This design was run with a modified .lib file in place of the original IHP SG13G2 PDK's. Gate delays, capacitances and power were changed (see the excerpt below), so these are not the results of the original IHP SG13G2. The PDK's .lef, .gds and wire RC files are unchanged.

### src/rtl/seg_chase_display.sv
// Multiplexed 7-segment "chasing snake" animator: a trail of lit segments walks a
// perimeter or zigzag path across DIGITS digits while the display is scanned.
module seg_chase_display #(
    parameter int DIGITS    = 6,
    parameter int TRAIL_LEN = 5,
    parameter int STEP_DIV  = 100000,
    parameter int SCAN_DIV  = 2048,
    localparam int SW       = (DIGITS > 2) ? $clog2(DIGITS) : 1
) (
    input  logic          clk,
    input  logic          reset,
    input  logic [1:0]    mode,
    input  logic          dir,
    input  logic          pause,
    output logic [7:0]    segout,
    output logic [SW-1:0] scanout,
    output logic          step_pulse,
    output logic          lap_done
);
    localparam int LP  = 2 * DIGITS + 4;
    localparam int LZ  = 5 * DIGITS;
    localparam int HW  = $clog2(LZ + 1);
    localparam int FW  = $clog2(TRAIL_LEN + 1);
    localparam int STW = $clog2(STEP_DIV);
    localparam int SCW = (SCAN_DIV > 1) ? $clog2(SCAN_DIV) : 1;

    localparam logic [1:0] MODE_PER   = 2'd0;
    localparam logic [1:0] MODE_ZIG   = 2'd1;
    localparam logic [1:0] MODE_ALT   = 2'd2;
    localparam logic [1:0] MODE_BLANK = 2'd3;
    localparam logic [0:0] PAT_PER    = 1'b0;
    localparam logic [0:0] PAT_ZIG    = 1'b1;

    typedef struct packed {
        logic [SW-1:0] dig;
        logic [7:0]    mask;
    } elem_t;

    logic [1:0]     mode_q;
    logic [0:0]     pat;
    logic [HW-1:0]  head;
    logic [FW-1:0]  fill;
    logic [STW-1:0] sdiv;
    logic [SCW-1:0] scdiv;
    logic [SW-1:0]  scan_idx;

    logic           zig_now;
    logic [HW-1:0]  last;
    logic [HW-1:0]  alt_last;
    logic           step_due;
    logic           wrap;
    logic [HW-1:0]  head_step;
    logic [7:0]     render_seg;

    // Path position s of the trail element i behind (or ahead of, in reverse) head.
    function automatic logic [HW-1:0] trail_pos(input logic [HW-1:0] h, input int i,
                                                 input logic d, input int len);
        int t;
        t = d ? (int'(h) + i) : (int'(h) + 3 * len - i);
        return HW'(t % len);
    endfunction

    function automatic elem_t per_elem(input logic [HW-1:0] s);
        int    si;
        elem_t e;
        si = int'(s);
        e  = '0;
        if (si < DIGITS) begin
            e.dig = SW'(si);           e.mask = 8'h01;
        end else if (si == DIGITS) begin
            e.dig = SW'(DIGITS - 1);   e.mask = 8'h02;
        end else if (si == DIGITS + 1) begin
            e.dig = SW'(DIGITS - 1);   e.mask = 8'h04;
        end else if (si <= 2 * DIGITS + 1) begin
            e.dig = SW'(2 * DIGITS + 1 - si); e.mask = 8'h08;
        end else if (si == 2 * DIGITS + 2) begin
            e.dig = '0;                e.mask = 8'h10;
        end else begin
            e.dig = '0;                e.mask = 8'h20;
        end
        return e;
    endfunction

    // Even digits go a,b,g,e,d; odd digits come back d,c,g,f,a.
    function automatic elem_t zig_elem(input logic [HW-1:0] s);
        int    si;
        int    k;
        int    j;
        elem_t e;
        si    = int'(s);
        k     = si / 5;
        j     = si % 5;
        e.dig = SW'(k);
        if (k % 2 == 0) begin
            case (j)
                0:       e.mask = 8'h01;
                1:       e.mask = 8'h02;
                2:       e.mask = 8'h40;
                3:       e.mask = 8'h10;
                default: e.mask = 8'h08;
            endcase
        end else begin
            case (j)
                0:       e.mask = 8'h08;
                1:       e.mask = 8'h04;
                2:       e.mask = 8'h40;
                3:       e.mask = 8'h20;
                default: e.mask = 8'h01;
            endcase
        end
        return e;
    endfunction

    assign zig_now   = (mode_q == MODE_ZIG) || ((mode_q == MODE_ALT) && (pat == PAT_ZIG));
    assign last      = zig_now ? HW'(LZ - 1) : HW'(LP - 1);
    assign alt_last  = (pat == PAT_PER) ? HW'(LZ - 1) : HW'(LP - 1);
    assign step_due  = (mode_q != MODE_BLANK) && !pause && (sdiv == STW'(STEP_DIV - 1));
    assign wrap      = dir ? (head == '0) : (head == last);
    assign head_step = dir ? ((head == '0) ? last : head - 1'b1)
                           : ((head == last) ? '0 : head + 1'b1);

    always_comb begin
        elem_t e;
        e          = '0;
        render_seg = '0;
        for (int i = 0; i < TRAIL_LEN; i++) begin
            if (i < int'(fill)) begin
                e = zig_now ? zig_elem(trail_pos(head, i, dir, LZ))
                            : per_elem(trail_pos(head, i, dir, LP));
                if (e.dig == scan_idx) render_seg = render_seg | e.mask;
            end
        end
    end

    always_ff @(posedge clk) begin
        if (reset) begin
            mode_q     <= MODE_PER;
            pat        <= PAT_PER;
            head       <= '0;
            fill       <= FW'(1);
            sdiv       <= '0;
            scdiv      <= '0;
            scan_idx   <= '0;
            segout     <= '0;
            scanout    <= '0;
            step_pulse <= 1'b0;
            lap_done   <= 1'b0;
        end else begin
            // Display registers always sample the pre-edge scan index and head together.
            scanout <= scan_idx;
            segout  <= (mode_q == MODE_BLANK) ? 8'h00 : render_seg;
            if (scdiv == SCW'(SCAN_DIV - 1)) begin
                scdiv    <= '0;
                scan_idx <= (scan_idx == SW'(DIGITS - 1)) ? '0 : scan_idx + 1'b1;
            end else begin
                scdiv <= scdiv + 1'b1;
            end

            mode_q     <= mode;
            step_pulse <= 1'b0;
            lap_done   <= 1'b0;
            if (mode != mode_q) begin
                head <= '0;
                fill <= FW'(1);
                sdiv <= '0;
                pat  <= PAT_PER;
            end else if ((mode_q != MODE_BLANK) && !pause) begin
                if (step_due) begin
                    sdiv       <= '0;
                    step_pulse <= 1'b1;
                    lap_done   <= wrap;
                    if (wrap && (mode_q == MODE_ALT)) begin
                        // New pattern starts at its own end when running in reverse.
                        pat  <= ~pat;
                        fill <= FW'(1);
                        head <= dir ? alt_last : '0;
                    end else begin
                        head <= head_step;
                        fill <= (fill == FW'(TRAIL_LEN)) ? fill : fill + 1'b1;
                    end
                end else begin
                    sdiv <= sdiv + 1'b1;
                end
            end
        end
    end
endmodule

### config.mk
export PLATFORM = ihp-sg13g2
export DESIGN_NAME = seg_chase_display
export DESIGN_NICKNAME = d
export VERILOG_FILES = /design/src/rtl/seg_chase_display.sv
export SDC_FILE = /design/constraint.sdc
export NUM_CORES = 1
export LEC_CHECK = 0
export ABC_AREA = 1
export BUFFER_PORTS_ARGS = -buffer_cell sg13g2_buf_2
export CORE_MARGIN = 20
export CORE_UTILIZATION = 61
export DETAILED_ROUTE_END_ITERATION = 12
export GPL_ROUTABILITY_DRIVEN = 0
export GPL_TIMING_DRIVEN = 0
export LIB_FILES = /design/modified/sg13g2_stdcell_typ_1p20V_25C.lib
export PLACE_DENSITY_LB_ADDON = 0.08
export SLEW_MARGIN = 20
export SYNTH_ARGS = -nofsm -noshare
export SYNTH_HDL_FRONTEND = slang
export SYNTH_SLANG_ARGS = --single-unit
### constraint.sdc
create_clock -name clk -period 3.3 [get_ports clk]
set_input_delay 0.495 -clock clk [delete_from_list [all_inputs] [get_ports clk]]
set_output_delay 0.495 -clock clk [all_outputs]
set_load 0.02 [all_outputs]
### ihp-sg13g2_excerpts/config.mk
# Some lines of ihp-sg13g2/config.mk
# The design's config.mk overrides what is set with ?=.
export DONT_USE_CELLS += \
sg13g2_lgcp_1 \
sg13g2_sighold \
sg13g2_slgcp_1 \
sg13g2_dfrbp_2
export IO_PLACER_V ?= Metal2
export IO_PLACER_H ?= Metal3
export MIN_ROUTING_LAYER    ?= Metal2
export MAX_ROUTING_LAYER    ?= Metal5
### ihp-sg13g2_excerpts/tech.lef
# Some lines of ihp-sg13g2/lef/sg13g2_tech.lef
LAYER Metal2
  TYPE ROUTING ;
  DIRECTION VERTICAL ;
  PITCH 0.48 ;
  WIDTH 0.20 ;
END Metal2
LAYER Metal3
  TYPE ROUTING ;
  DIRECTION HORIZONTAL ;
  PITCH 0.42 ;
  WIDTH 0.20 ;
END Metal3
LAYER Metal4
  TYPE ROUTING ;
  DIRECTION VERTICAL ;
  PITCH 0.48 ;
  WIDTH 0.20 ;
END Metal4
LAYER Metal5
  TYPE ROUTING ;
  DIRECTION HORIZONTAL ;
  PITCH 0.42 ;
  WIDTH 0.20 ;
END Metal5
# Some lines of ihp-sg13g2/lef/sg13g2_stdcell.lef
SITE CoreSite
  CLASS CORE ;
  SIZE 0.48 BY 3.78 ;
END CoreSite
### ihp-sg13g2_excerpts/setRC.tcl
# Some lines of ihp-sg13g2/setRC.tcl
# kohm/um and pF/um, for estimates until the routed wires are extracted.
set_layer_rc -layer Metal2 -resistance 2.53519E-03 -capacitance 1.69121E-04
set_layer_rc -layer Metal3 -resistance 1.54329E-03 -capacitance 1.82832E-04
set_layer_rc -layer Metal4 -resistance 6.31424E-04 -capacitance 1.66454E-04
set_layer_rc -layer Metal5 -resistance 6.84051E-04 -capacitance 8.57431E-05
set_wire_rc -signal -resistance 2.07259E-03 -capacitance 1.73072E-04
set_wire_rc -clock -resistance 2.48603E-03 -capacitance 1.44812E-04
### ihp-sg13g2_excerpts/modified/cells.lib
/* Modified .lib (not the original IHP SG13G2 values) */
/* Excerpt of the modified library that the flow read. Cells: for some kinds of gate, the type with
   the most instances after synthesis of run 1. It also covers part of the worst setup path after
   synthesis of run 1. Delay tables are given for some arcs of that path, cut to the rows and
   columns near its slews and loads. Of an arc's conditions, only those that set its delay on the
   path are kept. The other tables are samples, cut to their first index points. Everything else is
   left out. */
/* /design/modified/sg13g2_stdcell_typ_1p20V_25C.lib (modified) */
library (sg13g2_stdcell_typ_1p20V_25C) {
  delay_model : table_lookup;
  capacitive_load_unit (1,pf);
  leakage_power_unit : "1pW";
  time_unit : "1ns";
  voltage_unit : "1V";
  nom_voltage : 1.2;
  power_lut_template (POWER_7x7ds1) {
    variable_1 : input_transition_time;
    variable_2 : total_output_net_capacitance;
  }
  lu_table_template (TIMING_DELAY_7x7ds1) {
    variable_1 : input_net_transition;
    variable_2 : total_output_net_capacitance;
  }
  power_lut_template (passive_POWER_7x1ds1) {
    variable_1 : input_transition_time;
  }
  cell (sg13g2_a21oi_1) {
    area : 9.072;
    cell_leakage_power : 76.6996;
    pin (Y) {
      direction : "output";
      function : "!((A1*A2)+B1)";
      timing () {
        related_pin : "A1";
        timing_sense : negative_unate;
        timing_type : combinational;
        cell_fall (TIMING_DELAY_7x7ds1) {
          index_1 ("0.0186, 0.0966, 0.174");
          index_2 ("0.001, 0.0234");
          values ( \
            "0.0244821, 0.0832517", \
            "0.0425522, 0.109298", \
            "0.0538571, 0.132206" \
          );
        }
      }
    }
    pin (A1) {
      direction : "input";
      capacitance : 0.00310434;
    }
    pin (A2) {
      direction : "input";
      capacitance : 0.00314097;
    }
    pin (B1) {
      direction : "input";
      capacitance : 0.00296464;
    }
  }
  cell (sg13g2_and2_1) {
    area : 9.072;
    cell_leakage_power : 77.0616;
    pin (X) {
      direction : "output";
      function : "(A*B)";
      timing () {
        related_pin : "A";
        timing_sense : positive_unate;
        timing_type : combinational;
        cell_rise (TIMING_DELAY_7x7ds1) {
          index_1 ("0.0186, 0.0966");
          index_2 ("0.001, 0.0234, 0.039");
          values ( \
            "0.0570158, 0.116171, 0.153755", \
            "0.084699, 0.144691, 0.18221" \
          );
        }
      }
    }
    pin (A) {
      direction : "input";
      capacitance : 0.00300022;
    }
    pin (B) {
      direction : "input";
      capacitance : 0.00299262;
    }
  }
  cell (sg13g2_buf_1) {
    area : 7.2576;
    cell_leakage_power : 67.2934;
    pin (X) {
      direction : "output";
      function : "A";
    }
    pin (A) {
      direction : "input";
      capacitance : 0.00285187;
    }
  }
  cell (sg13g2_buf_4) {
    area : 14.5152;
    pin (X) {
      direction : "output";
      function : "A";
      timing () {
        related_pin : "A";
        timing_sense : positive_unate;
        timing_type : combinational;
        cell_rise (TIMING_DELAY_7x7ds1) {
          index_1 ("0.0186, 0.0966");
          index_2 ("0.001, 0.0936");
          values ( \
            "0.0800749, 0.165513", \
            "0.127195, 0.21397" \
          );
        }
      }
    }
    pin (A) {
      direction : "input";
      capacitance : 0.00466471;
    }
  }
  cell (sg13g2_dfrbpq_1) {
    area : 48.9888;
    cell_leakage_power : 546.252;
    pin (Q) {
      direction : "output";
      function : "IQ";
      timing () {
        related_pin : "CLK";
        timing_sense : non_unate;
        timing_type : rising_edge;
        cell_rise (TIMING_DELAY_7x7ds1) {
          index_1 ("0.0186, 0.0966");
          index_2 ("0.001, 0.0234, 0.039");
          values ( \
            "0.135991, 0.192754, 0.230439", \
            "0.168678, 0.225941, 0.263727" \
          );
        }
      }
    }
    pin (CLK) {
      direction : "input";
      capacitance : 0.00285277;
      internal_power () {
        rise_power (passive_POWER_7x1ds1) {
          index_1 ("0.0186, 0.0966, 0.174");
          values ( \
            "0.0113782, 0.0109803, 0.0110075" \
          );
        }
      }
    }
    pin (D) {
      direction : "input";
      capacitance : 0.00146221;
    }
    pin (RESET_B) {
      direction : "input";
      capacitance : 0.00523926;
    }
    ff (IQ,IQN) {
      clear : "RESET_B'";
      clocked_on : "CLK";
      next_state : "D";
    }
  }
  cell (sg13g2_inv_1) {
    area : 5.4432;
    cell_leakage_power : 73.7137;
    pin (Y) {
      direction : "output";
      function : "!(A)";
      timing () {
        related_pin : "A";
        timing_sense : negative_unate;
        timing_type : combinational;
        cell_rise (TIMING_DELAY_7x7ds1) {
          index_1 ("0.0186, 0.0966");
          index_2 ("0.001, 0.0234");
          values ( \
            "0.0121332, 0.0500892", \
            "0.0235017, 0.0751536" \
          );
        }
      }
      internal_power () {
        related_pin : "A";
        rise_power (POWER_7x7ds1) {
          index_1 ("0.0186, 0.0966");
          index_2 ("0.001, 0.0234");
          values ( \
            "0.00165502, 0.00212826", \
            "0.00165453, 0.00186483" \
          );
        }
      }
    }
    pin (A) {
      direction : "input";
      capacitance : 0.00255203;
    }
  }
  cell (sg13g2_mux2_1) {
    area : 18.144;
    cell_leakage_power : 182.291;
    pin (X) {
      direction : "output";
      function : "(!S*A0)+(S*A1)";
      timing () {
        related_pin : "A0";
        timing_sense : positive_unate;
        timing_type : combinational;
        cell_rise (TIMING_DELAY_7x7ds1) {
          index_1 ("0.0186, 0.0966");
          index_2 ("0.001, 0.0234");
          values ( \
            "0.0738744, 0.139909", \
            "0.107082, 0.173428" \
          );
        }
      }
    }
    pin (A0) {
      direction : "input";
      capacitance : 0.00244688;
    }
    pin (A1) {
      direction : "input";
      capacitance : 0.00253846;
    }
    pin (S) {
      direction : "input";
      capacitance : 0.00444427;
    }
  }
  cell (sg13g2_nand2_1) {
    area : 7.2576;
    cell_leakage_power : 78.8082;
    pin (Y) {
      direction : "output";
      function : "!(A*B)";
      timing () {
        related_pin : "A";
        timing_sense : negative_unate;
        timing_type : combinational;
        cell_rise (TIMING_DELAY_7x7ds1) {
          index_1 ("0.0186, 0.0966, 0.174");
          index_2 ("0.001, 0.0234");
          values ( \
            "0.0213549, 0.0816487", \
            "0.0410833, 0.121742", \
            "0.0509285, 0.15351" \
          );
        }
      }
    }
    pin (A) {
      direction : "input";
      capacitance : 0.00369399;
    }
    pin (B) {
      direction : "input";
      capacitance : 0.00381199;
    }
  }
  cell (sg13g2_nor2_1) {
    area : 7.2576;
    cell_leakage_power : 70.485;
    pin (Y) {
      direction : "output";
      function : "!(A+B)";
      timing () {
        related_pin : "B";
        timing_sense : negative_unate;
        timing_type : combinational;
        cell_rise (TIMING_DELAY_7x7ds1) {
          index_1 ("0.0186, 0.0966");
          index_2 ("0.001, 0.0234");
          values ( \
            "0.0248106, 0.117519", \
            "0.0408228, 0.142232" \
          );
        }
      }
      internal_power () {
        related_pin : "B";
        rise_power (POWER_7x7ds1) {
          index_1 ("0.0186, 0.0966, 0.174");
          index_2 ("0.001, 0.0234");
          values ( \
            "0.00193233, 0.00229375", \
            "0.00186016, 0.00207464", \
            "0.00199346, 0.0020555" \
          );
        }
      }
    }
    pin (A) {
      direction : "input";
      capacitance : 0.00301027;
    }
    pin (B) {
      direction : "input";
      capacitance : 0.00288987;
    }
  }
  cell (sg13g2_o21ai_1) {
    area : 9.072;
    cell_leakage_power : 68.3856;
    pin (Y) {
      direction : "output";
      function : "!((A1+A2)*B1)";
      timing () {
        related_pin : "A1";
        timing_sense : negative_unate;
        timing_type : combinational;
        cell_rise (TIMING_DELAY_7x7ds1) {
          index_1 ("0.0186, 0.0966");
          index_2 ("0.001, 0.0234, 0.039");
          values ( \
            "0.0675099, 0.225863, 0.334294", \
            "0.0963018, 0.258592, 0.367309" \
          );
        }
      }
    }
    pin (A1) {
      direction : "input";
      capacitance : 0.00350641;
    }
    pin (A2) {
      direction : "input";
      capacitance : 0.00347422;
    }
    pin (B1) {
      direction : "input";
      capacitance : 0.00333802;
    }
  }
  cell (sg13g2_or2_1) {
    area : 9.072;
    cell_leakage_power : 130.98;
    pin (X) {
      direction : "output";
      function : "(A+B)";
      timing () {
        related_pin : "A";
        timing_sense : positive_unate;
        timing_type : combinational;
        cell_rise (TIMING_DELAY_7x7ds1) {
          index_1 ("0.0186, 0.0966, 0.174");
          index_2 ("0.001, 0.0234");
          values ( \
            "0.049039, 0.106437", \
            "0.0813714, 0.139224", \
            "0.102222, 0.160832" \
          );
        }
      }
    }
    pin (A) {
      direction : "input";
      capacitance : 0.00274031;
    }
    pin (B) {
      direction : "input";
      capacitance : 0.0025498;
    }
  }
  cell (sg13g2_tiehi) {
    area : 7.2576;
    cell_leakage_power : 70.26;
    pin (L_HI) {
      direction : "output";
      function : "1";
    }
  }
  cell (sg13g2_xnor2_1) {
    area : 14.5152;
    cell_leakage_power : 118.808;
    pin (Y) {
      direction : "output";
      function : "!(A^B)";
      timing () {
        related_pin : "B";
        timing_sense : positive_unate;
        timing_type : combinational;
        when : "A";
        cell_rise (TIMING_DELAY_7x7ds1) {
          index_1 ("0.0186, 0.0966, 0.174");
          index_2 ("0.001, 0.0234");
          values ( \
            "0.0660297, 0.130849", \
            "0.0973211, 0.163602", \
            "0.118029, 0.185177" \
          );
        }
      }
    }
    pin (A) {
      direction : "input";
      capacitance : 0.00567801;
    }
    pin (B) {
      direction : "input";
      capacitance : 0.00513919;
    }
  }
}
The following results are with the modified .lib, not the original.
Cells and area after synthesis of run 1, for the excerpt's cell types
{"cell": "nor2_1", "count": 242, "area_um2": 1756.3}
{"cell": "inv_1", "count": 183, "area_um2": 996.1}
{"cell": "a21oi_1", "count": 94, "area_um2": 852.8}
{"cell": "dfrbpq_1", "count": 54, "area_um2": 2645.4}
{"cell": "nand2_1", "count": 27, "area_um2": 196.0}
{"cell": "xnor2_1", "count": 18, "area_um2": 261.3}
{"cell": "buf_1", "count": 15, "area_um2": 108.9}
{"cell": "o21ai_1", "count": 8, "area_um2": 72.6}
{"cell": "and2_1", "count": 6, "area_um2": 54.4}
{"cell": "mux2_1", "count": 2, "area_um2": 36.3}
{"cell": "buf_4", "count": 1, "area_um2": 14.5}
{"cell": "or2_1", "count": 1, "area_um2": 9.1}
{"cell": "tiehi", "count": 1, "area_um2": 7.3}
{"cell": "types not in the excerpt (22)", "count": 336, "area_um2": 3721.7}
{"cell": "total", "count": 988, "area_um2": 10732.5}

Cell delays on the worst setup path before layout of run 1
Ideal clock, no wire load.
{"block": "synth_path_start", "path_type": "input port to flip-flop", "port_arrival_ns": 0.4950}
{"cell": "xnor2_1", "pins": "B to Y", "edge_in_out": "rise to rise", "in_slew_ns": 0.0000, "fanout": 1, "output_load_pF": 0.0049, "cell_delay_ns": 0.0697, "out_arrival_ns": 0.5647}
{"cell": "buf_4", "pins": "A to X", "edge_in_out": "rise to rise", "in_slew_ns": 0.0732, "fanout": 9, "output_load_pF": 0.0350, "cell_delay_ns": 0.1448, "out_arrival_ns": 0.7095}
{"cell": "inv_1", "pins": "A to Y", "edge_in_out": "rise to fall", "in_slew_ns": 0.0600, "fanout": 4, "output_load_pF": 0.0174, "cell_delay_ns": 0.0465, "out_arrival_ns": 0.7559}
{"cell": "nor3_2", "pins": "A to Y", "edge_in_out": "fall to rise", "in_slew_ns": 0.0385, "fanout": 3, "output_load_pF": 0.0101, "cell_delay_ns": 0.0820, "out_arrival_ns": 0.8379}
{"cell": "nor2b_2", "pins": "B_N to Y", "edge_in_out": "rise to rise", "in_slew_ns": 0.0716, "fanout": 3, "output_load_pF": 0.0146, "cell_delay_ns": 0.1012, "out_arrival_ns": 0.9391}
{"cell": "a21oi_2", "pins": "A2 to Y", "edge_in_out": "rise to fall", "in_slew_ns": 0.0551, "fanout": 4, "output_load_pF": 0.0133, "cell_delay_ns": 0.0502, "out_arrival_ns": 0.9894}
{"cell": "nor2_1", "pins": "B to Y", "edge_in_out": "fall to rise", "in_slew_ns": 0.0376, "fanout": 1, "output_load_pF": 0.0026, "cell_delay_ns": 0.0355, "out_arrival_ns": 1.0248}
{"cell": "inv_1", "pins": "A to Y", "edge_in_out": "rise to fall", "in_slew_ns": 0.0308, "fanout": 1, "output_load_pF": 0.0026, "cell_delay_ns": 0.0160, "out_arrival_ns": 1.0408}
{"cell": "nor2b_2", "pins": "B_N to Y", "edge_in_out": "fall to fall", "in_slew_ns": 0.0102, "fanout": 1, "output_load_pF": 0.0055, "cell_delay_ns": 0.0503, "out_arrival_ns": 1.0911}
{"cell": "nor2b_2", "pins": "A to Y", "edge_in_out": "fall to rise", "in_slew_ns": 0.0184, "fanout": 2, "output_load_pF": 0.0088, "cell_delay_ns": 0.0376, "out_arrival_ns": 1.1287}
{"cell": "nor2b_2", "pins": "A to Y", "edge_in_out": "rise to fall", "in_slew_ns": 0.0384, "fanout": 2, "output_load_pF": 0.0091, "cell_delay_ns": 0.0252, "out_arrival_ns": 1.1540}
{"cell": "a21oi_2", "pins": "A1 to Y", "edge_in_out": "fall to rise", "in_slew_ns": 0.0224, "fanout": 2, "output_load_pF": 0.0056, "cell_delay_ns": 0.0356, "out_arrival_ns": 1.1896}
{"cell": "[9 not listed]"}
{"cell": "inv_1", "pins": "A to Y", "edge_in_out": "fall to rise", "in_slew_ns": 0.0261, "fanout": 2, "output_load_pF": 0.0060, "cell_delay_ns": 0.0221, "out_arrival_ns": 1.5381}
{"cell": "a21oi_1", "pins": "A1 to Y", "edge_in_out": "rise to fall", "in_slew_ns": 0.0200, "fanout": 1, "output_load_pF": 0.0054, "cell_delay_ns": 0.0362, "out_arrival_ns": 1.5744}
{"cell": "nor3_2", "pins": "C to Y", "edge_in_out": "fall to rise", "in_slew_ns": 0.0334, "fanout": 1, "output_load_pF": 0.0110, "cell_delay_ns": 0.0672, "out_arrival_ns": 1.6416}
{"cell": "buf_8", "pins": "A to X", "edge_in_out": "rise to rise", "in_slew_ns": 0.0741, "fanout": 9, "output_load_pF": 0.0278, "cell_delay_ns": 0.1055, "out_arrival_ns": 1.7471}
{"cell": "and2_1", "pins": "A to X", "edge_in_out": "rise to rise", "in_slew_ns": 0.0336, "fanout": 1, "output_load_pF": 0.0030, "cell_delay_ns": 0.0675, "out_arrival_ns": 1.8146}
{"cell": "nor3_1", "pins": "C to Y", "edge_in_out": "rise to fall", "in_slew_ns": 0.0254, "fanout": 1, "output_load_pF": 0.0025, "cell_delay_ns": 0.0206, "out_arrival_ns": 1.8352}
{"cell": "inv_1", "pins": "A to Y", "edge_in_out": "fall to rise", "in_slew_ns": 0.0233, "fanout": 1, "output_load_pF": 0.0023, "cell_delay_ns": 0.0150, "out_arrival_ns": 1.8502}
{"cell": "nor2b_1", "pins": "B_N to Y", "edge_in_out": "rise to rise", "in_slew_ns": 0.0110, "fanout": 1, "output_load_pF": 0.0026, "cell_delay_ns": 0.0546, "out_arrival_ns": 1.9048}
{"cell": "inv_1", "pins": "A to Y", "edge_in_out": "rise to fall", "in_slew_ns": 0.0292, "fanout": 1, "output_load_pF": 0.0058, "cell_delay_ns": 0.0204, "out_arrival_ns": 1.9252}
{"cell": "nor2_2", "pins": "A to Y", "edge_in_out": "fall to rise", "in_slew_ns": 0.0154, "fanout": 1, "output_load_pF": 0.0058, "cell_delay_ns": 0.0368, "out_arrival_ns": 1.9620}
{"cell": "nor2b_2", "pins": "A to Y", "edge_in_out": "rise to fall", "in_slew_ns": 0.0317, "fanout": 1, "output_load_pF": 0.0055, "cell_delay_ns": 0.0204, "out_arrival_ns": 1.9824}
{"cell": "nor2b_2", "pins": "A to Y", "edge_in_out": "fall to rise", "in_slew_ns": 0.0187, "fanout": 1, "output_load_pF": 0.0014, "cell_delay_ns": 0.0225, "out_arrival_ns": 2.0049}
{"block": "synth_path_end", "arrival_time_ns": 2.0049, "required_ns": 3.1999, "slack_ns": 1.1950}

The following results are with the modified .lib, not the original.
==> flow_summary.json, run 1 <==
{
  "n_antenna_cell": 0,
  "ctsResizeCount": 0,
  "clk_pin_slew_worst_paths_ns": 0.06,
  "combPwrFrac_pct": 18.0,
  "drive_gt1_share_pct": 15.71,
  "numCtsBuffers": 9,
  "crit_arrival_ns": 2.91,
  "num_vias": 6421,
  "min_path_type": "register to register",
  "synth_warnings": 1,
  "nets": 1101,
  "multi_input_area_um2": 6584,
  "antenna_left": 0,
  "yosysTopAreaCell": "dfrbpq_1",
  "switchingPower_uw": 327.9,
  "drv_fanout": 0,
  "max_freq_mhz": 368.1,
  "rows": 34,
  "cts_max_level": 3,
  "synth_top_area_share_pct": 24.65,
  "die_area_um2": 29810,
  "cp_num_buf_inv": 16,
  "overflow": 0,
  "register_area_um2": 2645,
  "syn_inst": 988,
  "relSlewSlack_pct": 86.81,
  "synth_area_leaders": "dfrbpq_1 25%, nor2_1 16%, inv_1 9.3%, a21oi_1 7.9%, nor3_1 6.8%",
  "min_period_over_period_pct": 82.33,
  "path_class": "input pin to register",
  "cts-root-buf": "buf_4",
  "ys_ff_latch": 54,
  "clockBufferDepth": 2,
  "ys_seq_area_share_pct": 24.65,
  "ir_drop_mv": 1.637,
  "switching_share_pct": 23.90,
  "fin_setup_tns_ns": 0,
  "hold_violations": 0,
  "synth_ff_type": "dfrbpq_1",
  "power_density_nw_per_um2": 118.2,
  "clk_latency_ns": 0.29,
  "hpwl_um": 19180,
  "drtIter0Drc": 410,
  "syn_area_per_cell_um2": 10.86,
  "yosysUniqueCellTypes": 35,
  "die_y_um": 172.7,
  "place_inst": 1084,
  "endpoint_kind": "register",
  "nWellTaps": 0,
  "clock_power_share_pct": 15.3,
  "cp_common_cell": "inv_1",
  "rsz0062_at_grt": "no",
  "drv_cap": 0,
  "track_usage_pct": 10.68,
  "critical_path.top_delay_family": "buffers and inverters",
  "finClkSkew_ns": 0.006152,
  "cts_tree": "built",
  "setup_viol": 0,
  "netlist_top_cells_count": "242 x nor2_1, 183 x inv_1, 94 x a21oi_1",
  "drc": 0,
  "cts.sink_count": 54,
  "vias_per_cell": 5.864,
  "p_int_uw": 1044,
  "worst_pin_slew_ns": 0.3307,
  "cts_setup_buffers": 0,
  "coreArea_um2": 17030,
  "pin_count": 19,
  "post-route-min-period_ns": 2.717,
  "floorplan.initialDensity_pct": 63.04,
  "antenna_found_initial": 0,
  "crit_required_ns": 3.49,
  "io_buffer_count": 17,
  "finalWirelength_um": 23020,
  "area_growth_pct": 8.130,
  "wl_per_cell_um": 21.02,
  "grt_max_degree": 9,
  "instances_no_fill": 1095,
  "grt_first_pass_wirelength_um": 36420,
  "worstSetupStartpointType": "input pin",
  "postCtsHoldBufs": 0,
  "leakagePower_uw": 0.3906,
  "report.final.slew_viol_count": 0,
  "yosysMostFrequentCell": "nor2_1",
  "fillCellCount": 1024,
  "syn_area_um2": 10730,
  "seqPwrFrac_pct": 66.6,
  "fp.dieW_um": 172.7,
  "total_power_uw": 1372,
  "dr.pass1.iters": 5,
  "grt_pass1_vias": 5937,
  "worstPathMaxFanout": 8,
  "status": "completed",
  "cpPeakStageDelay_ns": 0.26,
  "crit_slowest_cell": "buf_1"
}
[through the flow]
stage                     hold slack [ns]  util [%]  area [µm²]  setup slack [ns]
final                              0.2345     68.17       11610            0.5832
after global placement             0.2184     66.21       11270            0.8235
after CTS                          0.2358     68.17       11610            0.6308
after global routing               0.2467     68.17       11610            0.3578
after floorplan                    0.2068         -       11120             1.195
after detailed placement           0.2201     67.32       11460            0.3500
[state kept, by name, summed over array words and instances (netlist names)]
register    count
scan_idx        3
scdiv          11
pat             1
sdiv           17
lap_done        1
segout          7
step_pulse      1
head            5
mode_q          2
fill            3
scanout         3
[final timing paths]
check             startpoint        end  slack (ns)  cells after the start
hold reg to reg     scdiv[0]   scdiv[0]        0.23                      1
hold / removal      scdiv[0]   scdiv[0]        0.23                      1
setup reg to reg     head[2]  segout[6]        0.59                     38
setup / recovery         dir  segout[6]        0.58                     38
[area by class of cell]
type	instances	share of cell area, %
Clock buffer	11	1.251
Buffer	28	3.126
Multi-Input combinational cell	705	56.73
Sequential cell	54	22.79
Inverter	199	9.708
Tie cell	55	3.439
Timing Repair Buffer	43	2.955
[per-layer routing]
| metal | track usage, % | routed length [µm] | vias to the layer above |
|---|---|---|---|
| Metal1 | - | - | 3312 |
| Metal2 | 27.34 | 11500 | 2787 |
| Metal3 | 16.32 | 9577 | 307 |
| Metal4 | 0.3244 | 1814 | 15 |
| Metal5 | 0 | 129 | - |
[kinds of logic (layout without fill, tap and decap cells)]
family | after synthesis | after routing | synth area share, %
and+or+nand+nor | 511 | 511 | 41.57
buffers and inverters | 227 | 281 | 13.88
AOI/OAI and AO/OA | 171 | 171 | 16.59
DFF | 54 | 54 | 24.65
xor gates and xnor gates | 21 | 21 | 2.840
other | 2 | 55 | 0.1352
muxes | 2 | 2 | 0.3381
[worst register-to-register path: cells and delay by family, from the launching register on]
family | cells | stage delay (ns)
buffers and inverters | 12 | 0.89
AND/OR/NAND/NOR | 19 | 1.20
flip-flops | 1 | 0.20
AO/OA/AOI/OAI | 7 | 0.33
[power groups by stage]
stage | logic, µW | registers (µW) | clock network, µW
global route | 274 | 912 | 243
global placement | 231 | 929 | 0
floorplan | 183 | 930 | 0
detailed placement | 240 | 930 | 0
finish | 248 | 914 | 211
CTS | 242 | 913 | 222
[cell usage in the layout (no fill, tap or decap), types with 27 or more instances in the layout]
cell	n
nor2_1	242
inv_1	183
a21oi_1	94
nor3_1	80
nor2_2	60
dfrbpq_1	54
tiehi	54
buf_1	43
nor2b_1	42
a22oi_1	39
nand2_1	27
(Power assumes the default switching activity.)
==> inputs of run 2 (changes only) <==
Settings changed: ABC_AREA 1 to 0.
Clock period 3.3 ns to 2.55 ns, I/O delays scaled along.
The following results are with the modified .lib, not the original.
==> run 2 against run 1 <==
- via count rose by 29%
- synthesized area increased by 7.2%
- sequential power up 29%
- hold slack better by 0.0013 ns
- die area increased by 5.5%
- clock skew grew 0.0012 ns
- count of clock-buffer cells in the layout stayed put
- largest power group unchanged
- setup slack worse by 0.58 ns
- flip-flop and latch count unchanged
- combinational power fell by 23%
- total power rose by 19%
- global-route usage increased by 4.3 points
==> flow_summary.json, run 2 <==
{
  "status": "completed",
  "finClkSkew_ns": 0.007343,
  "worstHoldEndpoint": "scanout[2]",
  "area_growth_pct": 11.10,
  "cpPeakStageDelay_ns": 0.25,
  "vias_per_cell": 7.636,
  "hpwl_um": 28150,
  "drv_cap": 0,
  "drtIter0Drc": 1305,
  "post-route-min-period_ns": 2.544,
  "crit_required_ns": 2.72,
  "largest_reg_flops": 17,
  "postCtsHoldBufs": 0,
  "n_antenna_cell": 0,
  "numCtsBuffers": 9,
  "grt_pass1_vias": 7554,
  "crit_slowest_cell": "dfrbpq_1",
  "worst_pin_slew_ns": 0.5301,
  "rows": 35,
  "report.final.slew_viol_count": 0,
  "syn_inst": 923,
  "coreArea_um2": 18100,
  "ys_ff_latch": 54,
  "drv_fanout": 0,
  "wl_per_cell_um": 32.80,
  "nWellTaps": 0,
  "cts.sink_count": 54,
  "die_y_um": 177.3,
  "track_usage_pct": 14.99,
  "syn_area_per_cell_um2": 12.47,
  "ys_seq_area_share_pct": 22.99,
  "layout.cells.most_common": "nor2_1",
  "top_regs": "sdiv: 17 flops, scdiv: 11 flops, segout: 7 flops",
  "holdWs_ns": 0.2357,
  "metal2_length_um": 12380,
  "endpoint_kind": "register",
  "worstPathMaxFanout": 8,
  "crit_chain": "buf_8, buf_2, buf_4, buf_1, buf_2, buf_2, buf_2, buf_1, buf_2, buf_2, a21oi_1, a21oi_1, a221oi_1, nor3_1, a21oi_1",
  "clk_latency_ns": 0.27,
  "min_path_type": "register to register",
  "path_class": "register to register",
  "netlist_top_cells_count": "105 x nor2_1, 94 x o21ai_1, 87 x a21oi_1",
  "num_vias": 8254,
  "rsz0062_at_grt": "no",
  "crit_arrival_ns": 2.72,
  "drc": 0,
  "leakagePower_uw": 0.4012,
  "synth_top_area_share_pct": 22.99,
  "grt_max_degree": 9,
  "critical_path.top_delay_family": "buffers and inverters",
  "drive_gt1_share_pct": 12.12,
  "place_inst": 1070,
  "nets": 1087,
  "setup_viol": 0,
  "max_freq_mhz": 393.1,
  "wl_metal4_um": 6547,
  "hold_violations": 0,
  "grt_first_pass_wirelength_um": 52750,
  "synth_ff_type": "dfrbpq_1",
  "cts-root-buf": "buf_4",
  "min_path_cells": 2,
  "fin_setup_tns_ns": 0,
  "antenna_found_initial": 0,
  "syn_area_um2": 11510,
  "final_area_um2": 12780,
  "floorplan.initialDensity_pct": 63.58,
  "r2r-end": "segout[0]",
  "synth_warnings": 1,
  "synth_area_leaders": "dfrbpq_1 23%, o21ai_1 7.4%, a21oi_1 6.9%, nor2_1 6.6%, a221oi_1 4.8%",
  "antenna_left": 0,
  "fp.dieW_um": 177.3,
  "yosysMostFrequentCell": "nor2_1",
  "routed.top_layer": "Metal5",
  "dpl_cell_area_um2": 12600,
  "min-delay-start": "scan_idx[2]",
  "relSlewSlack_pct": 78.86,
  "top_register": "sdiv",
  "dr_wl_metal3_um": 14970,
  "r2r_start": "head[2]",
  "cts_max_level": 3,
  "r2r_slack_ns": 0.006,
  "yosysUniqueCellTypes": 40,
  "cp_num_buf_inv": 10,
  "yosysTopAreaCell": "dfrbpq_1",
  "power_density_nw_per_um2": 128.2,
  "rr_worst_depth": 15,
  "finalWirelength_um": 35460,
  "dr.pass1.iters": 5,
  "ir_drop_mv": 6.922,
  "worstSetupStartpointType": "register",
  "min_period_over_period_pct": 99.75,
  "instances_no_fill": 1081,
  "die_area_um2": 31450,
  "pin_count": 19,
  "clockBufferDepth": 2,
  "final_cell_mix": "105 x nor2_1, 96 x buf_1, 94 x o21ai_1",
  "cp_common_cell": "buf_2",
  "io_buffer_count": 16,
  "clk_pin_slew_worst_paths_ns": 0.06,
  "overflow": 0,
  "cts_tree": "built"
}
==> run 2: stage by stage <==
step	utilization, %	total power (µW)	setup WS [ns]
global route	70.64	1689	0.003287
detailed placement	69.63	1381	-0.5067
finish	70.64	1639	0.006436
floorplan	-	1326	1.004
CTS	70.56	1645	0.03695
global placement	66.51	1373	0.6074
==> run 2: how the worst max path moves through the flow <==
| stage | from | end | slack, ns | cells past startpoint |
|---|---|---|---|---|
| final | head[2] | segout[0] | 0.006 | 15 |
| after floorplan | dir | segout[6] | 1.00 | 12 |
| after CTS | head[1] | segout[1] | 0.04 | 16 |
| after global routing | head[2] | segout[0] | 0.003 | 15 |
| after detailed placement | head[0] | head[2] | -0.51 | 16 |
| after global placement | dir | segout[6] | 0.61 | 10 |
==> run 2: kinds of logic after synthesis <==
group	synth area share [%]
AO/OA/AOI/OAI	26.68
other	0.1262
buffers and inverters	12.17
XOR/XNOR	6.687
AND/OR/NAND/NOR	29.29
flip-flops	22.99
multiplexers	2.050
==> run 2: area by class of cell <==
cell class              instances  area [µm²]
multi-input cells             743        7446
fillers                       936        5314
flip-flops and latches         54        2645
plain buffers                 102        1281
repair buffers                 94       747.5
tie cells                      55       399.2
clock buffers                  11       145.2
inverters                      22       119.8
==> run 2: layer usage <==
| metal | vias up | track usage, % |
|---|---|---|
| Metal5 | - | 0.9238 |
| Metal4 | 212 | 3.950 |
| Metal3 | 969 | 23.94 |
| Metal2 | 3505 | 32.44 |
| Metal1 | 3568 | - |
==> run 2: tightest hold or removal path, stage by stage, from the launching register on <==
cell	delay, ns
dfrbpq_1	0.16
inv_1	0.03
nor2_1	0.02
==> run 2: timing repair <==
action,CTS,global route
endpoints found under the setup margin,9,8
gates resized for setup,12,6
setup buffers,0,0
==> run 2: power by group <==
group	internal (µW)	switching (µW)
logic	54.8	136
registers	1180	4.81
clock network	79.2	187
total	1310	328
==> inputs of run 3 (changes only) <==
--- a/config.mk
+++ b/config.mk
@@ -9,2 +9,3 @@
 export BUFFER_PORTS_ARGS = -buffer_cell sg13g2_buf_2
+export CORE_ASPECT_RATIO = 0.5
 export CORE_MARGIN = 20
==> constraint.sdc (replaced) <==
create_clock -name clk -period 2.55 [get_ports clk]
set_input_delay 0.1275 -clock clk [delete_from_list [all_inputs] [get_ports clk]]
set_output_delay 0.1275 -clock clk [all_outputs]
set_load 0.02 [all_outputs]
The following results are with the modified .lib, not the original.
==> run 3 against run 2 <==
- final area is 0.58% higher
- sequential share of layout area down 0.12 points
- flip-flop and latch count stayed put
- count of clock-buffer cells in the layout did not move
- largest cell class unchanged
- critical endpoint is now head[2]
- sequential power is essentially flat
- total power grew 6.4%
- routed wire length is 0.67% higher
==> flow_summary.json, run 3 (synthesis results as in run 2) <==
{
  "status": "completed",
  "drv_cap": 0,
  "final.setup.worst_slack_ns": 0.02963,
  "coreArea_um2": 17590,
  "overflow": 0,
  "grt_first_pass_wirelength_um": 53450,
  "antenna_found_initial": 0,
  "finClkSkew_ns": 0.002460,
  "final_cell_mix": "105 x nor2_1, 97 x buf_1, 94 x o21ai_1",
  "r2r_slack_ns": 0.03,
  "num_vias": 8210,
  "grt_max_degree": 9,
  "cts_tree": "built",
  "cts_setup_buffers": 0,
  "track_usage_pct": 14.25,
  "cts_max_level": 3,
  "clk_pin_slew_worst_paths_ns": 0.04,
  "area_growth_pct": 11.75,
  "nWellTaps": 0,
  "cts-root-buf": "buf_8",
  "top_regs": "sdiv: 17 flops, scdiv: 11 flops, segout: 7 flops",
  "clk_latency_ns": 0.21,
  "worst_pin_slew_ns": 0.4993,
  "min_period_over_period_pct": 98.84,
  "finalWirelength_um": 35690,
  "cp_common_cell": "buf_2",
  "antenna_left": 0,
  "crit_required_ns": 2.65,
  "crit_chain": "buf_4, buf_2, buf_4, buf_2, buf_8, buf_2, buf_4, buf_2, buf_4, buf_2, buf_2, buf_2, nand2_1, o21ai_1, a22oi_1, a21oi_1",
  "drive_gt1_share_pct": 12.03,
  "drv_fanout": 0,
  "setup_viol": 0,
  "pin_count": 19,
  "drc": 0,
  "path_class": "register to register",
  "n_antenna_cell": 0,
  "rsz0062_at_grt": "no",
  "hpwl_um": 28430,
  "postCtsHoldBufs": 0,
  "max_freq_mhz": 396.8,
  "post-route-min-period_ns": 2.520,
  "layout.cells.most_common": "nor2_1",
  "worstPathMaxFanout": 8,
  "worstSetupStartpointType": "register",
  "fp.dieW_um": 234.2,
  "power_density_nw_per_um2": 135.7,
  "grt_pass1_vias": 7791,
  "top_register": "sdiv",
  "largest_reg_flops": 17,
  "cpPeakStageDelay_ns": 0.19,
  "fin_util_pct": 73.09,
  "dpl_cell_area_um2": 12600,
  "numCtsBuffers": 9,
  "floorplan.initialDensity_pct": 65.41,
  "min_path_type": "input pin to register",
  "final_area_um2": 12860,
  "ctsResizeCount": 11,
  "dr.pass1.iters": 5,
  "report.final.slew_viol_count": 0,
  "cts.sink_count": 54,
  "crit_slowest_cell": "buf_2",
  "leakagePower_uw": 0.3690,
  "drtIter0Drc": 1109,
  "hold_violations": 0,
  "dp_slack_ns": -0.4454,
  "wl_per_cell_um": 33.02,
  "crit_arrival_ns": 2.62,
  "io_buffer_count": 16,
  "vias_per_cell": 7.595,
  "relSlewSlack_pct": 80.09,
  "clockBufferDepth": 2,
  "endpoint_kind": "register",
  "nets": 1087,
  "die_area_um2": 32120,
  "rows": 24,
  "ir_drop_mv": 1.868,
  "die_y_um": 137.1
}
==> run 3: cell count changes in the layout (fill, tap and decap cells not counted) <==
cell,before,now
buf_1,96,97
buf_8,9,18
buf_4,29,19
==> run 3: cell type report <==
type                       instances  area [µm²]
timing repair buffer              94       740.3
inverter                          22       119.8
tie                               55       399.2
clock buffer                      11       226.8
sequential                        54        2645
multi-input combinational        743        7446
fill                             871        4734
buffer                           102        1281
==> run 3: path summary, 6_finish.rpt <==
check                                 start           to  cells after the start
worst min-delay path                  reset  scan_idx[2]                      2
worst max register to register      head[0]      head[2]                     16
worst min register to register  scan_idx[2]   scanout[2]                      2
worst max-delay path                head[0]      head[2]                     16
==> run 3: critical path, delay by kind of cell, from the launching register on <==
kind / cells / cell delay, ns
buffers and inverters: 12 / 1.90
AOI/OAI and AO/OA: 3 / 0.25
DFF: 1 / 0.16
and+or+nand+nor: 1 / 0.10
==> run 3: through the flow <==
| stage | setup TNS [ns] | hold slack (ns) | cells | power (µW) |
|---|---|---|---|---|
| final | 0 | 0.06564 | 1081 | 1745 |
| after global routing | 0 | 0.05327 | 1081 | 1788 |
| after CTS | 0 | 0.05733 | 1081 | 1742 |
| after detailed placement | -3.507 | 0.2248 | 1070 | 1385 |
| after global placement | 0 | 0.2206 | 992 | 1373 |
| after floorplan | 0 | 0.1718 | 976 | 1326 |
==> run 3: per-layer routing <==
| metal | vias to the layer above | GRT usage (%) | wire length, µm |
|---|---|---|---|
| Metal3 | 960 | 23.88 | 15170 |
| Metal1 | 3564 | - | - |
| Metal5 | - | 2.363 | 2854 |
| Metal4 | 255 | 2.921 | 5406 |
| Metal2 | 3431 | 28.29 | 12270 |
==> run 3: report_power, final <==
group	internal [µW]	switching, µW
clock network	153	208
registers	1180	5.40
logic	54.7	139
total	1390	353
